<file path="src/rtl/bp_fe_dual_fetch_queue.sv">
// Fetch queue between the dual-issue PC generator and the backend: splits 2-wide fetch
// packets into per-instruction entries and presents up to two in-order entries per cycle.
// Optional same-cycle bypass on an empty queue when BP_FE_FQ_BYPASS_EN is defined.
module bp_fe_dual_fetch_queue #(
    parameter int vaddr_width_p               = 39,
    parameter int instr_width_gp              = 32,
    parameter int branch_metadata_fwd_width_p = 35,
    parameter int els_p                       = 8
) (
    input  logic                                   clk_i,
    input  logic                                   reset_i,
    input  logic                                   flush_i,

    input  logic                                   enq_v_i,
    output logic                                   enq_ready_o,
    input  logic [vaddr_width_p-1:0]               enq_pc_i,
    input  logic [instr_width_gp-1:0]              enq_instr1_i,
    input  logic [instr_width_gp-1:0]              enq_instr2_i,
    input  logic                                   enq_instr_v1_i,
    input  logic                                   enq_instr_v2_i,
    input  logic                                   enq_exc_v1_i,
    input  logic                                   enq_exc_v2_i,
    input  logic [branch_metadata_fwd_width_p-1:0] enq_br_metadata_fwd_i,

    output logic [1:0]                             deq_v_o,
    output logic [vaddr_width_p-1:0]               deq_pc1_o,
    output logic [vaddr_width_p-1:0]               deq_pc2_o,
    output logic [instr_width_gp-1:0]              deq_instr1_o,
    output logic [instr_width_gp-1:0]              deq_instr2_o,
    output logic                                   deq_exc1_o,
    output logic                                   deq_exc2_o,
    output logic [branch_metadata_fwd_width_p-1:0] deq_br_metadata_fwd1_o,
    output logic [branch_metadata_fwd_width_p-1:0] deq_br_metadata_fwd2_o,
    input  logic [1:0]                             deq_yumi_i
);

    localparam int ptr_w = $clog2(els_p);
    localparam int cnt_w = $clog2(els_p + 1);

    typedef struct packed {
        logic [vaddr_width_p-1:0]               pc;
        logic [instr_width_gp-1:0]              instr;
        logic                                   exc;
        logic [branch_metadata_fwd_width_p-1:0] md;
    } entry_t;

    entry_t           mem_q [els_p];
    entry_t           mem_d [els_p];
    logic [ptr_w-1:0] rd_ptr_q, rd_ptr_d, wr_ptr_q, wr_ptr_d;
    logic [ptr_w-1:0] rd_ptr_p1, wr_ptr_p1;
    logic [cnt_w-1:0] count_q, count_d, free_cnt;

    logic   enq_fire, wr1, wr2;
    logic [1:0] n_wr, n_deq;
    entry_t ent1, ent2, first_ent, head0, head1;

    assign free_cnt    = cnt_w'(els_p) - count_q;
    assign enq_ready_o = ~reset_i & (free_cnt >= cnt_w'(2));
    assign enq_fire    = enq_v_i & enq_ready_o & ~flush_i;

    // A slot-1 exception ends the packet: slot 2 is never written behind it.
    assign wr1 = enq_fire & (enq_instr_v1_i | enq_exc_v1_i);
    assign wr2 = enq_fire & (enq_instr_v2_i | enq_exc_v2_i) & ~(wr1 & enq_exc_v1_i);

    assign n_wr  = {1'b0, wr1} + {1'b0, wr2};
    assign n_deq = {1'b0, deq_yumi_i[0]} + {1'b0, deq_yumi_i[1]};

    assign ent1 = '{pc: enq_pc_i, instr: enq_instr1_i, exc: enq_exc_v1_i,
                    md: enq_br_metadata_fwd_i};
    assign ent2 = '{pc: enq_pc_i + vaddr_width_p'(4), instr: enq_instr2_i,
                    exc: enq_exc_v2_i, md: enq_br_metadata_fwd_i};
    assign first_ent = wr1 ? ent1 : ent2;

    assign rd_ptr_p1 = rd_ptr_q + ptr_w'(1);
    assign wr_ptr_p1 = wr_ptr_q + ptr_w'(1);

    always_comb begin
        mem_d    = mem_q;
        rd_ptr_d = rd_ptr_q;
        wr_ptr_d = wr_ptr_q;
        count_d  = count_q;
        if (n_wr != 2'd0) mem_d[wr_ptr_q]  = first_ent;
        if (n_wr == 2'd2) mem_d[wr_ptr_p1] = ent2;
        if (flush_i) begin
            rd_ptr_d = '0;
            wr_ptr_d = '0;
            count_d  = '0;
        end else begin
            rd_ptr_d = rd_ptr_q + ptr_w'(n_deq);
            wr_ptr_d = wr_ptr_q + ptr_w'(n_wr);
            count_d  = count_q + cnt_w'(n_wr) - cnt_w'(n_deq);
        end
    end

    always_ff @(posedge clk_i) begin
        if (reset_i) begin
            rd_ptr_q <= '0;
            wr_ptr_q <= '0;
            count_q  <= '0;
        end else begin
            rd_ptr_q <= rd_ptr_d;
            wr_ptr_q <= wr_ptr_d;
            count_q  <= count_d;
        end
    end

    // Storage is deliberately left uninitialised on reset.
    always_ff @(posedge clk_i) begin
        mem_q <= mem_d;
    end

    always_comb begin
`ifdef BP_FE_FQ_BYPASS_EN
        // On an empty queue the incoming entries are shown directly; consumed ones are
        // still written but the read pointer skips past them in the same update.
        if (count_q == '0 && n_wr != 2'd0) begin
            head0   = first_ent;
            head1   = ent2;
            deq_v_o = {n_wr == 2'd2, 1'b1};
        end else begin
            head0   = mem_q[rd_ptr_q];
            head1   = mem_q[rd_ptr_p1];
            deq_v_o = {count_q >= cnt_w'(2), count_q != '0};
        end
`else
        head0   = mem_q[rd_ptr_q];
        head1   = mem_q[rd_ptr_p1];
        deq_v_o = {count_q >= cnt_w'(2), count_q != '0};
`endif
    end

    assign deq_pc1_o              = head0.pc;
    assign deq_pc2_o              = head1.pc;
    assign deq_instr1_o           = head0.instr;
    assign deq_instr2_o           = head1.instr;
    assign deq_exc1_o             = head0.exc;
    assign deq_exc2_o             = head1.exc;
    assign deq_br_metadata_fwd1_o = head0.md;
    assign deq_br_metadata_fwd2_o = head1.md;

    always_ff @(posedge clk_i) begin
        if (!reset_i && !flush_i) begin
            assert (!(deq_yumi_i[1] && !deq_yumi_i[0])
                    && (!deq_yumi_i[0] || deq_v_o[0])
                    && (!deq_yumi_i[1] || deq_v_o[1]));
        end
    end

endmodule

</file>
<file path="config.mk">
export PLATFORM = asap7
export DESIGN_NAME = bp_fe_dual_fetch_queue
export DESIGN_NICKNAME = d
export VERILOG_FILES = /design/src/rtl/bp_fe_dual_fetch_queue.sv
export SDC_FILE = /design/constraint.sdc
export NUM_CORES = 2
export LEC_CHECK = 0
export BUFFER_PORTS_ARGS = -buffer_cell BUFx2_ASAP7_75t_R
export CAP_MARGIN = 5
export CORE_ASPECT_RATIO = 0.9
export CORE_MARGIN = 1
export CORE_UTILIZATION = 45
export CORNER = TC
export DETAILED_ROUTE_END_ITERATION = 6
export PLACE_DENSITY = 0.69
export SLEW_MARGIN = 20
export SYNTH_ARGS = -nofsm -noshare
export SYNTH_HDL_FRONTEND = slang
export SYNTH_SLANG_ARGS = --single-unit
</file>
<file path="constraint.sdc">
# times in ps, capacitances in fF
create_clock -name clk_i -period 490 [get_ports clk_i]
set_input_delay 49 -clock clk_i [delete_from_list [all_inputs] [get_ports clk_i]]
set_output_delay 49 -clock clk_i [all_outputs]
set_load 10 [all_outputs]
</file>
<file path="asap7_excerpts/config.mk">
# Some lines of asap7/config.mk
# The design's config.mk overrides what is set with ?=.
export DONT_USE_CELLS          = *x1p*_ASAP7* *xp*_ASAP7*
export DONT_USE_CELLS          += SDF* ICG*
export IO_PLACER_H             ?= M4
export IO_PLACER_V             ?= M5
export MIN_ROUTING_LAYER       ?= M2
export MIN_CLK_ROUTING_LAYER   ?= M4
export MAX_ROUTING_LAYER       ?= M7
</file>
<file path="asap7_excerpts/tech.lef">
# Some lines of asap7/lef/asap7_tech_1x_201209.lef
LAYER M2
  TYPE ROUTING ;
  DIRECTION HORIZONTAL ;
  WIDTH 0.018 ;
  PITCH 0.045 0.036 ;
END M2
LAYER M3
  TYPE ROUTING ;
  DIRECTION VERTICAL ;
  PITCH 0.036 ;
  WIDTH 0.018 ;
END M3
LAYER M4
  TYPE ROUTING ;
  DIRECTION HORIZONTAL ;
  PITCH 0.048 ;
  WIDTH 0.024 ;
END M4
LAYER M5
  TYPE ROUTING ;
  DIRECTION VERTICAL ;
  PITCH 0.048 ;
  WIDTH 0.024 ;
END M5
LAYER M6
  TYPE ROUTING ;
  DIRECTION HORIZONTAL ;
  PITCH 0.064 ;
  WIDTH 0.032 ;
END M6
LAYER M7
  TYPE ROUTING ;
  DIRECTION VERTICAL ;
  PITCH 0.064 ;
  WIDTH 0.032 ;
  TYPE ROUTING ;
  DIRECTION VERTICAL ;
END M7
# Some lines of asap7/lef/asap7sc7p5t_28_R_1x_220121a.lef
SITE asap7sc7p5t
  CLASS CORE ;
  SIZE 0.054 BY 0.270 ;
END asap7sc7p5t
</file>
<file path="asap7_excerpts/setRC.tcl">
# Some lines of asap7/setRC.tcl
# kohm/um and fF/um, for estimates until the routed wires are extracted.
set_layer_rc -layer M2 -resistance 4.62311E-02 -capacitance 1.84542E-01
set_layer_rc -layer M3 -resistance 3.63251E-02 -capacitance 1.53955E-01
set_layer_rc -layer M4 -resistance 2.03083E-02 -capacitance 1.89434E-01
set_layer_rc -layer M5 -resistance 1.93005E-02 -capacitance 1.71593E-01
set_layer_rc -layer M6 -resistance 1.18619E-02 -capacitance 1.76146E-01
set_layer_rc -layer M7 -resistance 1.25311E-02 -capacitance 1.47030E-01
set_wire_rc -signal -resistance 3.23151E-02 -capacitance 1.73323E-01
set_wire_rc -clock -resistance 5.13971E-02 -capacitance 1.44549E-01
</file>
<file path="asap7_excerpts/cells.lib">
/* Excerpt of the cell library that the flow read, with its values unchanged. Cells: for some kinds
   of gate, the type with the most total area after synthesis. It also covers part of the worst
   setup path after layout. Delay tables are given for some arcs of that path. Of an arc's
   conditions, only those that set its delay on the path are kept. Further tables are examples, with
   their first few index points only. Units and nominal conditions, the same in each file, are given
   once. Everything else is left out. */
/* asap7/lib/NLDM/asap7sc7p5t_AO_RVT_TT_nldm_211120.lib.gz */
library (asap7sc7p5t_AO_RVT_TT_nldm_211120) {
  delay_model : table_lookup;
  capacitive_load_unit (1,ff);
  leakage_power_unit : "1pW";
  time_unit : "1ps";
  voltage_unit : "1V";
  nom_temperature : 25;
  nom_voltage : 0.7;
  operating_conditions (PVT_0P7V_25C) {
    process : 1;
    temperature : 25;
    voltage : 0.7;
  }
  cell (AO21x1_ASAP7_75t_R) {
    area : 0.08748;
    leakage_power () {
      value : 121.333;
    }
    pin (Y) {
      direction : output;
      function : "(A1 * A2) + (B)";
    }
    pin (A1) {
      direction : input;
      capacitance : 0.556025;
    }
    pin (A2) {
      direction : input;
      capacitance : 0.57002;
    }
    pin (B) {
      direction : input;
      capacitance : 0.570737;
    }
  }
}
/* asap7/lib/NLDM/asap7sc7p5t_INVBUF_RVT_TT_nldm_220122.lib.gz */
library (asap7sc7p5t_INVBUF_RVT_TT_nldm_211120) {
  lu_table_template (delay_template_7x7_x1) {
    variable_1 : input_net_transition;
    variable_2 : total_output_net_capacitance;
  }
  cell (INVx6_ASAP7_75t_R) {
    area : 0.11664;
    pin (Y) {
      direction : output;
      function : "!A";
      timing () {
        related_pin : "A";
        timing_sense : negative_unate;
        timing_type : combinational;
        cell_fall (delay_template_7x7_x1) {
          index_1 ("5, 10, 20, 40, 80, 160, 320");
          index_2 ("5.76, 11.52, 23.04, 46.08, 92.16, 184.32, 368.64");
          values ( \
            "6.6843, 9.92282, 16.2554, 28.8826, 54.0711, 104.526, 205.375", \
            "8.46173, 11.5982, 17.9312, 30.5643, 55.7581, 106.135, 207.023", \
            "11.0052, 15.1071, 21.6128, 34.2752, 59.5008, 109.804, 210.66", \
            "14.5077, 20.0682, 28.299, 41.3282, 66.5371, 116.792, 217.374", \
            "19.0219, 26.751, 38.0966, 54.836, 80.3977, 130.392, 231.218", \
            "24.7589, 35.352, 51.2508, 74.3376, 107.909, 159.388, 259.475", \
            "31.5332, 46.1152, 68.1366, 100.01, 146.348, 214.038, 318.306" \
          );
        }
      }
    }
    pin (A) {
      direction : input;
      capacitance : 3.48244;
    }
  }
}
/* asap7/lib/NLDM/asap7sc7p5t_OA_RVT_TT_nldm_211120.lib.gz */
library (asap7sc7p5t_OA_RVT_TT_nldm_211120) {
  lu_table_template (delay_template_7x7_x1) {
    variable_1 : input_net_transition;
    variable_2 : total_output_net_capacitance;
  }
  cell (OA211x2_ASAP7_75t_R) {
    area : 0.11664;
    leakage_power () {
      value : 158.446;
    }
    pin (Y) {
      direction : output;
      function : "(A1 * B * C) + (A2 * B * C)";
    }
    pin (A1) {
      direction : input;
      capacitance : 0.488092;
    }
    pin (A2) {
      direction : input;
      capacitance : 0.516908;
    }
    pin (B) {
      direction : input;
      capacitance : 0.393812;
    }
    pin (C) {
      direction : input;
      capacitance : 0.404454;
    }
  }
  cell (OA21x2_ASAP7_75t_R) {
    area : 0.10206;
    pin (Y) {
      direction : output;
      function : "(A1 * B) + (A2 * B)";
      timing () {
        related_pin : "B";
        timing_sense : positive_unate;
        timing_type : combinational;
        when : "(A1 * !A2)";
        cell_rise (delay_template_7x7_x1) {
          index_1 ("5, 10, 20, 40, 80, 160, 320");
          index_2 ("1.44, 2.88, 5.76, 11.52, 23.04, 46.08, 92.16");
          values ( \
            "21.7928, 25.4705, 31.8497, 43.6419, 66.6094, 112.272, 203.448", \
            "22.9436, 26.6196, 33.0126, 44.8115, 67.7867, 113.45, 204.626", \
            "25.2324, 28.9025, 35.2839, 47.0827, 70.0692, 115.737, 206.917", \
            "29.2952, 33.0099, 39.4472, 51.2875, 74.2873, 119.955, 211.137", \
            "35.3927, 39.2085, 45.718, 57.6294, 80.7269, 126.425, 217.599", \
            "43.9124, 47.909, 54.5765, 66.5786, 89.7647, 135.739, 226.766", \
            "55.1543, 59.5648, 66.5564, 78.8002, 101.9, 147.681, 239.123" \
          );
        }
      }
    }
    pin (A1) {
      direction : input;
      capacitance : 0.554684;
    }
    pin (A2) {
      direction : input;
      capacitance : 0.584891;
    }
    pin (B) {
      direction : input;
      capacitance : 0.572654;
    }
  }
}
/* asap7/lib/NLDM/asap7sc7p5t_SEQ_RVT_TT_nldm_220123.lib */
library (asap7sc7p5t_SEQ_RVT_TT_nldm_220123) {
  power_lut_template (passive_power_template_7x1) {
    variable_1 : input_transition_time;
  }
  cell (DFFHQNx1_ASAP7_75t_R) {
    area : 0.2916;
    leakage_power () {
      value : 229.737;
    }
    pin (QN) {
      direction : output;
      function : "IQN";
    }
    pin (CLK) {
      direction : input;
      capacitance : 0.474736;
      internal_power () {
        when : "(!D * !QN)";
        fall_power (passive_power_template_7x1) {
          index_1 ("5, 10, 20");
          values ( \
            "0.573837, 0.570405, 0.564506" \
          );
        }
      }
    }
    pin (D) {
      direction : input;
      capacitance : 0.558822;
    }
    ff (IQN,IQNN) {
      clocked_on : "CLK";
      next_state : "!D";
    }
  }
}
</file>
After elaboration in Yosys (flattened, before gate mapping) --
Cells that the tools add are included.
Storage, ports and cells: bits in registers 866, bits of input ports 148, word-level logic and storage cells 90
Cells by class: add/sub/neg operators 10, order comparisons 8, eq/ne operators 1, multiplexer cells 15, bitwise operators 16, reductions and logical operators 5
Operator list (number):
- 856-bit bitwise mux | 2
- 856-bit 2-to-1 mux | 2
- 107-bit 2-to-1 mux | 7
- 107-bit binary-select mux with 3-bit select | 2
- 107-bit demux with 3-bit select | 2
- 39-bit by 3-bit adder with 39-bit output (second input constant) | 1
- 4-bit greater-or-equal comparator (second input constant) | 4
- 3-bit inverter with 4-bit output | 4
- 4-bit by 2-bit greater-or-equal comparator with 1-bit output (second input constant) | 2
- 4-bit by 1-bit less-than comparator with 1-bit output (second input constant) | 2
- 1-bit AND | 7
- 3-bit by 1-bit adder with 3-bit output (second input constant) | 2
- 3-bit by 2-bit adder with 3-bit output | 2
- 1-bit by 1-bit adder with 2-bit output | 2
- 4-bit by 2-bit adder with 4-bit output | 1
- 4-bit nonzero test | 1
- 4-bit by 2-bit subtractor with 4-bit output | 1
- 4-bit subtractor (first input constant) | 1
- 1-bit inverter | 3
- 2-bit == test (second input constant) | 1
- 1-bit logical AND | 2
- 1-bit OR | 2
- 2-bit nonzero test | 1
- 2-bit OR reduction | 1

Depth between registers and ports, before layout --
word-level depth 14, mapped depth 13

Worst setup path after synthesis --
Ideal clock, no wire load.
path type reg-to-reg, from register count_q[1], to register count_q[3], arrival time 431.2 ps, data required time 471.8 ps, setup slack 40.6 ps, stages on the path, launching flop included 14, buffers on the path 2, cell sequence DFFHQNx1 > AND2x2 > AO31x2 > BUFx6f > BUFx6f > OR4x1 > XOR2x2 > OR2x2 > FAx1 > INVx1 > FAx1 > XNOR2x2 > XNOR2x2 > AND2x2
Between the ends: cells in the longest elaborated chain, start to end 12
RTL lines:
- start, declared | RTL line 51 | logic [cnt_w-1:0] count_q, count_d, free_cnt;
- start signal, assigned | RTL line 103 | count_q <= count_d;
- 4-bit subtractor | RTL line 57 | assign free_cnt = cnt_w'(els_p) - count_q;
- 4-bit by 2-bit greater-or-equal comparator with 1-bit output | RTL line 58 | assign enq_ready_o = ~reset_i & (free_cnt >= cnt_w'(2));
- 1-bit AND | RTL line 58
- 1-bit AND (2 in a row) | RTL line 59 | assign enq_fire = enq_v_i & enq_ready_o & ~flush_i;
- 1-bit AND | RTL line 62 | assign wr1 = enq_fire & (enq_instr_v1_i | enq_exc_v1_i);
- 1-bit AND | RTL line 63 | assign wr2 = enq_fire & (enq_instr_v2_i | enq_exc_v2_i) & ~(wr1 & enq_exc_v1_i);
- 1-bit inverter | RTL line 63
- 1-bit AND | RTL line 63
- 1-bit by 1-bit adder with 2-bit output | RTL line 65 | assign n_wr = {1'b0, wr1} + {1'b0, wr2};
- 4-bit by 2-bit adder with 4-bit output (*) | RTL line 91 | count_d = count_q + cnt_w'(n_wr) - cnt_w'(n_deq);
- 4-bit by 2-bit subtractor with 4-bit output (*) | RTL line 91
Mark *: on every way between the ends. The rest lies on a longest branch, timed or not. A chain may end at the register's enable or synchronous reset.

Worst setup path in the final report --
from register rd_ptr_q[1], to output port deq_br_metadata_fwd2_o[26]
Between the ends: cells in the longest elaborated chain, start to end 5
RTL lines:
- start, declared | RTL line 49 | logic [ptr_w-1:0] rd_ptr_q, rd_ptr_d, wr_ptr_q, wr_ptr_d;
- start signal, assigned | RTL line 101 | rd_ptr_q <= rd_ptr_d;
- 3-bit by 1-bit adder with 3-bit output | RTL line 74 | assign rd_ptr_p1 = rd_ptr_q + ptr_w'(1);
- 3-bit inverter with 4-bit output (implied by the code) | RTL line 127 | head1 = mem_q[rd_ptr_p1];
- 107-bit binary-select mux with 3-bit select | RTL line 127
- 107-bit 2-to-1 mux (implied by the code) (2 in a row) | RTL line 127
- end, declared | RTL line 33 | output logic [branch_metadata_fwd_width_p-1:0] deq_br_metadata_fwd2_o,
No other way between the ends. The select of a mux whose other input is x is not followed.

The excerpt's cells in the synthesized netlist --
Instances and area:
- DFFHQNx1 | number 866, area 252.526 µm²
- AO21x1 | number 911, area 79.694 µm²
- OA211x2 | number 331, area 38.608 µm²
- OA21x2 | number 239, area 24.392 µm²
- types not in the excerpt (47) | number 3471, area 341.566 µm²
- all cells | number 5818, area 736.786 µm²

Cell delays on the worst setup path of the routed design --
Loads are pin plus wire capacitance. Wire resistance can move a delay away from a plain table lookup.
Start of the path: path type reg-to-output, clock arrival at the launching flip-flop 89.3 ps
Arc by arc:
- DFFHQNx3 | arc CLK to QN, edges rise to rise, wire delay to the input 0.0 ps, input transition 16.1 ps, load 4.66 fF, arc delay 72.8 ps
- BUFx12f | arc A to Y, edges rise to rise, wire delay to the input 0.3 ps, input transition 35.2 ps, load 13.75 fF, arc delay 25.9 ps
- INVx6 | arc A to Y, edges rise to fall, wire delay to the input 3.5 ps, input transition 20.6 ps, load 8.29 fF, arc delay 12.5 ps
- BUFx12f | arc A to Y, edges fall to fall, wire delay to the input 0.8 ps, input transition 15.8 ps, load 104.38 fF, arc delay 27.7 ps
- AO21x1 | arc A1 to Y, edges fall to fall, wire delay to the input 74.6 ps, input transition 236.9 ps, load 0.68 fF, arc delay 55.0 ps
- OA222x2 | arc C1 to Y, edges fall to fall, wire delay to the input 0.1 ps, input transition 14.6 ps, load 1.06 fF, arc delay 33.4 ps
- NAND2x1 | arc B to Y, edges fall to rise, wire delay to the input 0.1 ps, input transition 14.7 ps, load 0.62 fF, arc delay 11.2 ps
- OA21x2 | arc B to Y, edges rise to rise, wire delay to the input 0.0 ps, input transition 31.5 ps, load 1.44 fF, arc delay 27.5 ps
- BUFx3 | arc A to Y, edges rise to rise, wire delay to the input 0.2 ps, input transition 14.8 ps, load 10.21 fF, arc delay 30.9 ps
End of the path: arrival time 466.7 ps, data required time 441.0 ps, setup slack -25.7 ps

==> key figures <==
Run status
  • Status: complete, but fails checks
  • Failing checks: setup timing

Critical path
  • Crit path max fanout: about 120
  • Worst R2R Start: count_q[1]$_SDFF_PP0_
  • CP top delay family: compound AO/OA/AOI/OAI gates
  • Critical path class: reg -> out
  • Slowest CP cell: DFFHQNx3
  • Cells on worst reg2reg path: 9
  • CP peak stage delay: 73 ps
  • Worst path cell trace: BUFx12f -> INVx6 -> BUFx12f -> AO21x1 -> OA222x2 -> NAND2x1 -> OA21x2 -> BUFx3
  • Reg-to-reg slack, setup: around 7.7 ps
  • Crit end category: primary output
  • Critical R2R Capture: mem_q[470]$_DFF_P_
  • Worst setup SP type: flip-flop
  • Req. time, crit path: 441 ps
  • CP Buf/Inv Count: 4
  • Most common cell type on the critical path: BUFx12f
  • CP arrival: approximately 470 ps

Layout
  • Post-route cell area: 815.2 µm²
  • Fraction of layout cells with a size suffix above 1: 0.3634
  • Total Nets Final: 6249
  • Fill count: 7846
  • Layout Area Growth over Synthesis: 10.64%
  • Antenna Cells: 0

Routing
  • Final WL: 24620 µm
  • Number of vias per cell: 9.847
  • Initial DRT Pass Iterations: 6
  • Drt drc: 0
  • Via Count: 63880
  • DRT iter0 DRCs: 2397
  • Post-route ant nets: 0
  • Routed WL per cell: 3.796 µm

Floorplan
  • Die width: 44.65 µm
  • Core area: 1622 µm²
  • FP Rows: 141
  • Die Ht: 40.39 µm
  • Top Ports: 365
  • Initial core utilization: 0.4542
  • Die area: 1803 µm²

Synth
  • Synthesized flop and latch total: about 870
  • YS warnings: 1
  • Async set or reset register ratio after synthesis: 0
  • Syn Inst Count: 5818
  • Post-synthesis sequential area ratio: 0.3427
  • Syn Area/Cell: 0.1266 µm²
  • Synthesized cell area: 736.8 µm²
  • Post-synth top flop: DFFHQNx1
  • Syn nets: 5970
  • Post-synth cell types: slightly above 50

Power and ir drop
  • Clock network power share: 0.271
  • Psw: between 2000 and 2500 µW
  • Overall Power: 7241 µW
  • Max VDD drop: between 0.005 and 0.006 V
  • Share of power burned in registers: 0.372
  • Pint: 4829 µW
  • Sw Ratio: 0.3330
  • Combinational Power Share: 0.357
  • PD cells: 8882 nW/µm²
  • P_leak: 0.7976 µW

Hold path
  • Worst Hold End: mem_q[382]$_DFF_P_
  • Hold path cells: 3
  • Hold Crit Class: in -> reg
  • Hold path startpoint: enq_instr1_i[25]

Clock tree
  • CTS Sinks: 866
  • H-tree depth: 2
  • Clk slew on worst S/H paths: 23 ps
  • Clk Latency, worst-skew pair: 92 ps
  • Root Buffer: BUFx16f
  • TritonCTS Buffers: 48
  • CTS Buffer Depth: 3
  • CTS tree: done

STA
  • Slew margin rel.: 0.2237
  • Tmin final: 515.7 ps
  • Final hold viol count: 0
  • Final hold slack: between 8 and 9 ps
  • Final Skew: 11.01 ps
  • Unrepaired setup endpoints after global routing: yes
  • Max Transition Viols Final: 0
  • Max frequency: 1939 MHz
  • TNS Setup: -403.4 ps
  • Slew @ Worst Pin: 248.4 ps
  • Fin crit share: 1.052
  • Setup-failing EPs final: 56
  • Worst setup margin: -25.67 ps

Global routing
  • First-pass GRT wire length: around 34000 µm
  • GRT Util Overall: 0.1513
  • Total grt overflow: 0
  • Vias in the first global route: about 53000
  • Pin count of the biggest net entering global routing: 176

Placement
  • Final HPWL from detailed placement: about 14000 µm
  • Port bufs: 364
  • Placed cell area: about 750 µm²
  • GP Congestion: about 0.6

Job
  • # Max-Cap Violations: 0
==> repair_timing <==
| action | 4_1_cts | 5_1_grt |
|---|---|---|
| cloned | 5 | 23 |
| endpoints found under the hold margin | 704 | 0 |
| hold buffers | 258 | 0 |
| pin swaps | 23 | 107 |
| setup buffers | 8 | 20 |
| setup endpoints to repair | 207 | 195 |
| gates resized for setup | 203 | 242 |
==> cell usage after synthesis (all sizes together), types with 18 or more instances <==
master,instances,area [µm²]
DFFHQN,866,252.5
AOI21,96,11.20
AOI211,57,9.973
OAI21,30,3.499
AO221,200,29.28
NOR2,433,38.05
OR3,18,1.589
OA211,331,38.61
NAND2,325,28.72
OA222,117,20.47
BUF,606,47.68
AOI22,43,6.269
AO21,913,79.90
AO22,54,7.086
AO32,164,19.13
OA22,123,17.93
INV,497,21.77
XOR2,20,3.208
XNOR2,28,4.505
OR2,89,7.873
AO222,110,19.25
AND2,188,16.74
AND4,31,3.237
OA21,239,24.39
AND3,185,16.33
==> registers in the layout, summed over array words and instances (netlist names) <==
signal    cells
mem_q       856
wr_ptr_q      3
count_q       4
rd_ptr_q      3
==> cells in the final DEF, fill, tap and decap left out, types with 10 or more instances in the layout <==
cell type,count
BUFx3,172
XOR2x2,20
OAI22x1,13
AO21x1,904
NOR2x1,428
XNOR2x2,27
OA22x2,123
AND2x2,158
AND2x4,30
NAND2x2,10
AND5x1,10
BUFx24,57
OR3x1,17
AO32x1,163
AOI22x1,43
OA222x2,117
AOI21x1,96
BUFx4f,26
NAND2x1,315
BUFx16f,25
DFFHQNx1,863
AO222x2,110
AOI211x1,57
BUFx12f,15
OR4x1,15
BUFx6f,122
BUFx10,18
OR2x2,87
OA21x2,239
AO221x1,192
OA211x2,331
BUFx2,469
AND4x1,26
OAI21x1,30
AND3x1,180
AO22x1,53
INVx1,485
==> through the flow <==
stage,setup WS (ps),instances,utilization
CTS,-11.74,6442,0.4932
finish,-25.67,6487,0.5026
detailed placement,26.93,6084,0.4604
global route,-38.32,6487,0.5026
floorplan,40.58,5818,-
global placement,8.638,6084,0.4604
==> cell families after synthesis <==
logic type,after synthesis,share of synthesized area
buf+inv,1103,0.09425
fa+ha+maj,4,0.001108
xor+xnor,48,0.01047
simple gates,1305,0.1587
compound gates,2492,0.3927
flops,866,0.3427
==> worst max-delay path by stage <==
stage	from	end	depth (start not counted)
2_1_floorplan	count_q[1]$_SDFF_PP0_	count_q[3]$_SDFF_PP0_	13
3_3_place_gp	enq_exc_v2_i	count_q[3]$_SDFF_PP0_	12
3_5_place_dp	enq_exc_v2_i	count_q[3]$_SDFF_PP0_	12
4_1_cts	rd_ptr_q[1]$_SDFF_PP0_	deq_pc2_o[12]	8
5_1_grt	rd_ptr_q[0]$_SDFF_PP0_	deq_instr2_o[18]	7
6_report	rd_ptr_q[1]$_SDFF_PP0_	deq_br_metadata_fwd2_o[26]	8
==> power by group through the flow <==
| stage | logic, µW | registers, µW | clock network (µW) |
|---|---|---|---|
| after floorplan | 1970 | 2740 | 0 |
| after global placement | 2350 | 2760 | 0 |
| after detailed placement | 2360 | 2760 | 0 |
| after CTS | 2480 | 2700 | 1950 |
| after global routing | 2660 | 2710 | 2010 |
| final | 2580 | 2700 | 1960 |
==> per-layer routing <==
metal,track usage,vias to the layer above,routed length [µm]
M6,0.0009443,2,16
M1,-,21810,-
M3,0.3034,6776,11510
M7,0,-,3
M4,0.05265,643,4363
M2,0.3556,34640,8039
M5,0.02583,10,686
==> area by class of cell <==
class / instances / area, µm² / share of cell area
timing repair inverter: 1 / 0.08748 / 0.0001073
multi-input combinational: 3849 / 417.0 / 0.5116
clock inverter: 11 / 1.385 / 0.001699
sequential: 866 / 252.6 / 0.3099
tap: 353 / 10.29 / 0.01263
timing repair buffer: 834 / 86.08 / 0.1056
clock buffer: 76 / 25.59 / 0.03139
inverter: 497 / 22.09 / 0.02710
==> worst register-to-register path, stage by stage, from the launching register on <==
cell and delay (ps):
DFFHQNx1 76, AND2x2 36, AO31x2 23, BUFx3 33, OR4x1 86, BUFx6f 49, AO21x2 61, BUFx6f 46
AO21x1 45, BUFx2 19
No activity file was read; power rests on OpenSTA's default activity.
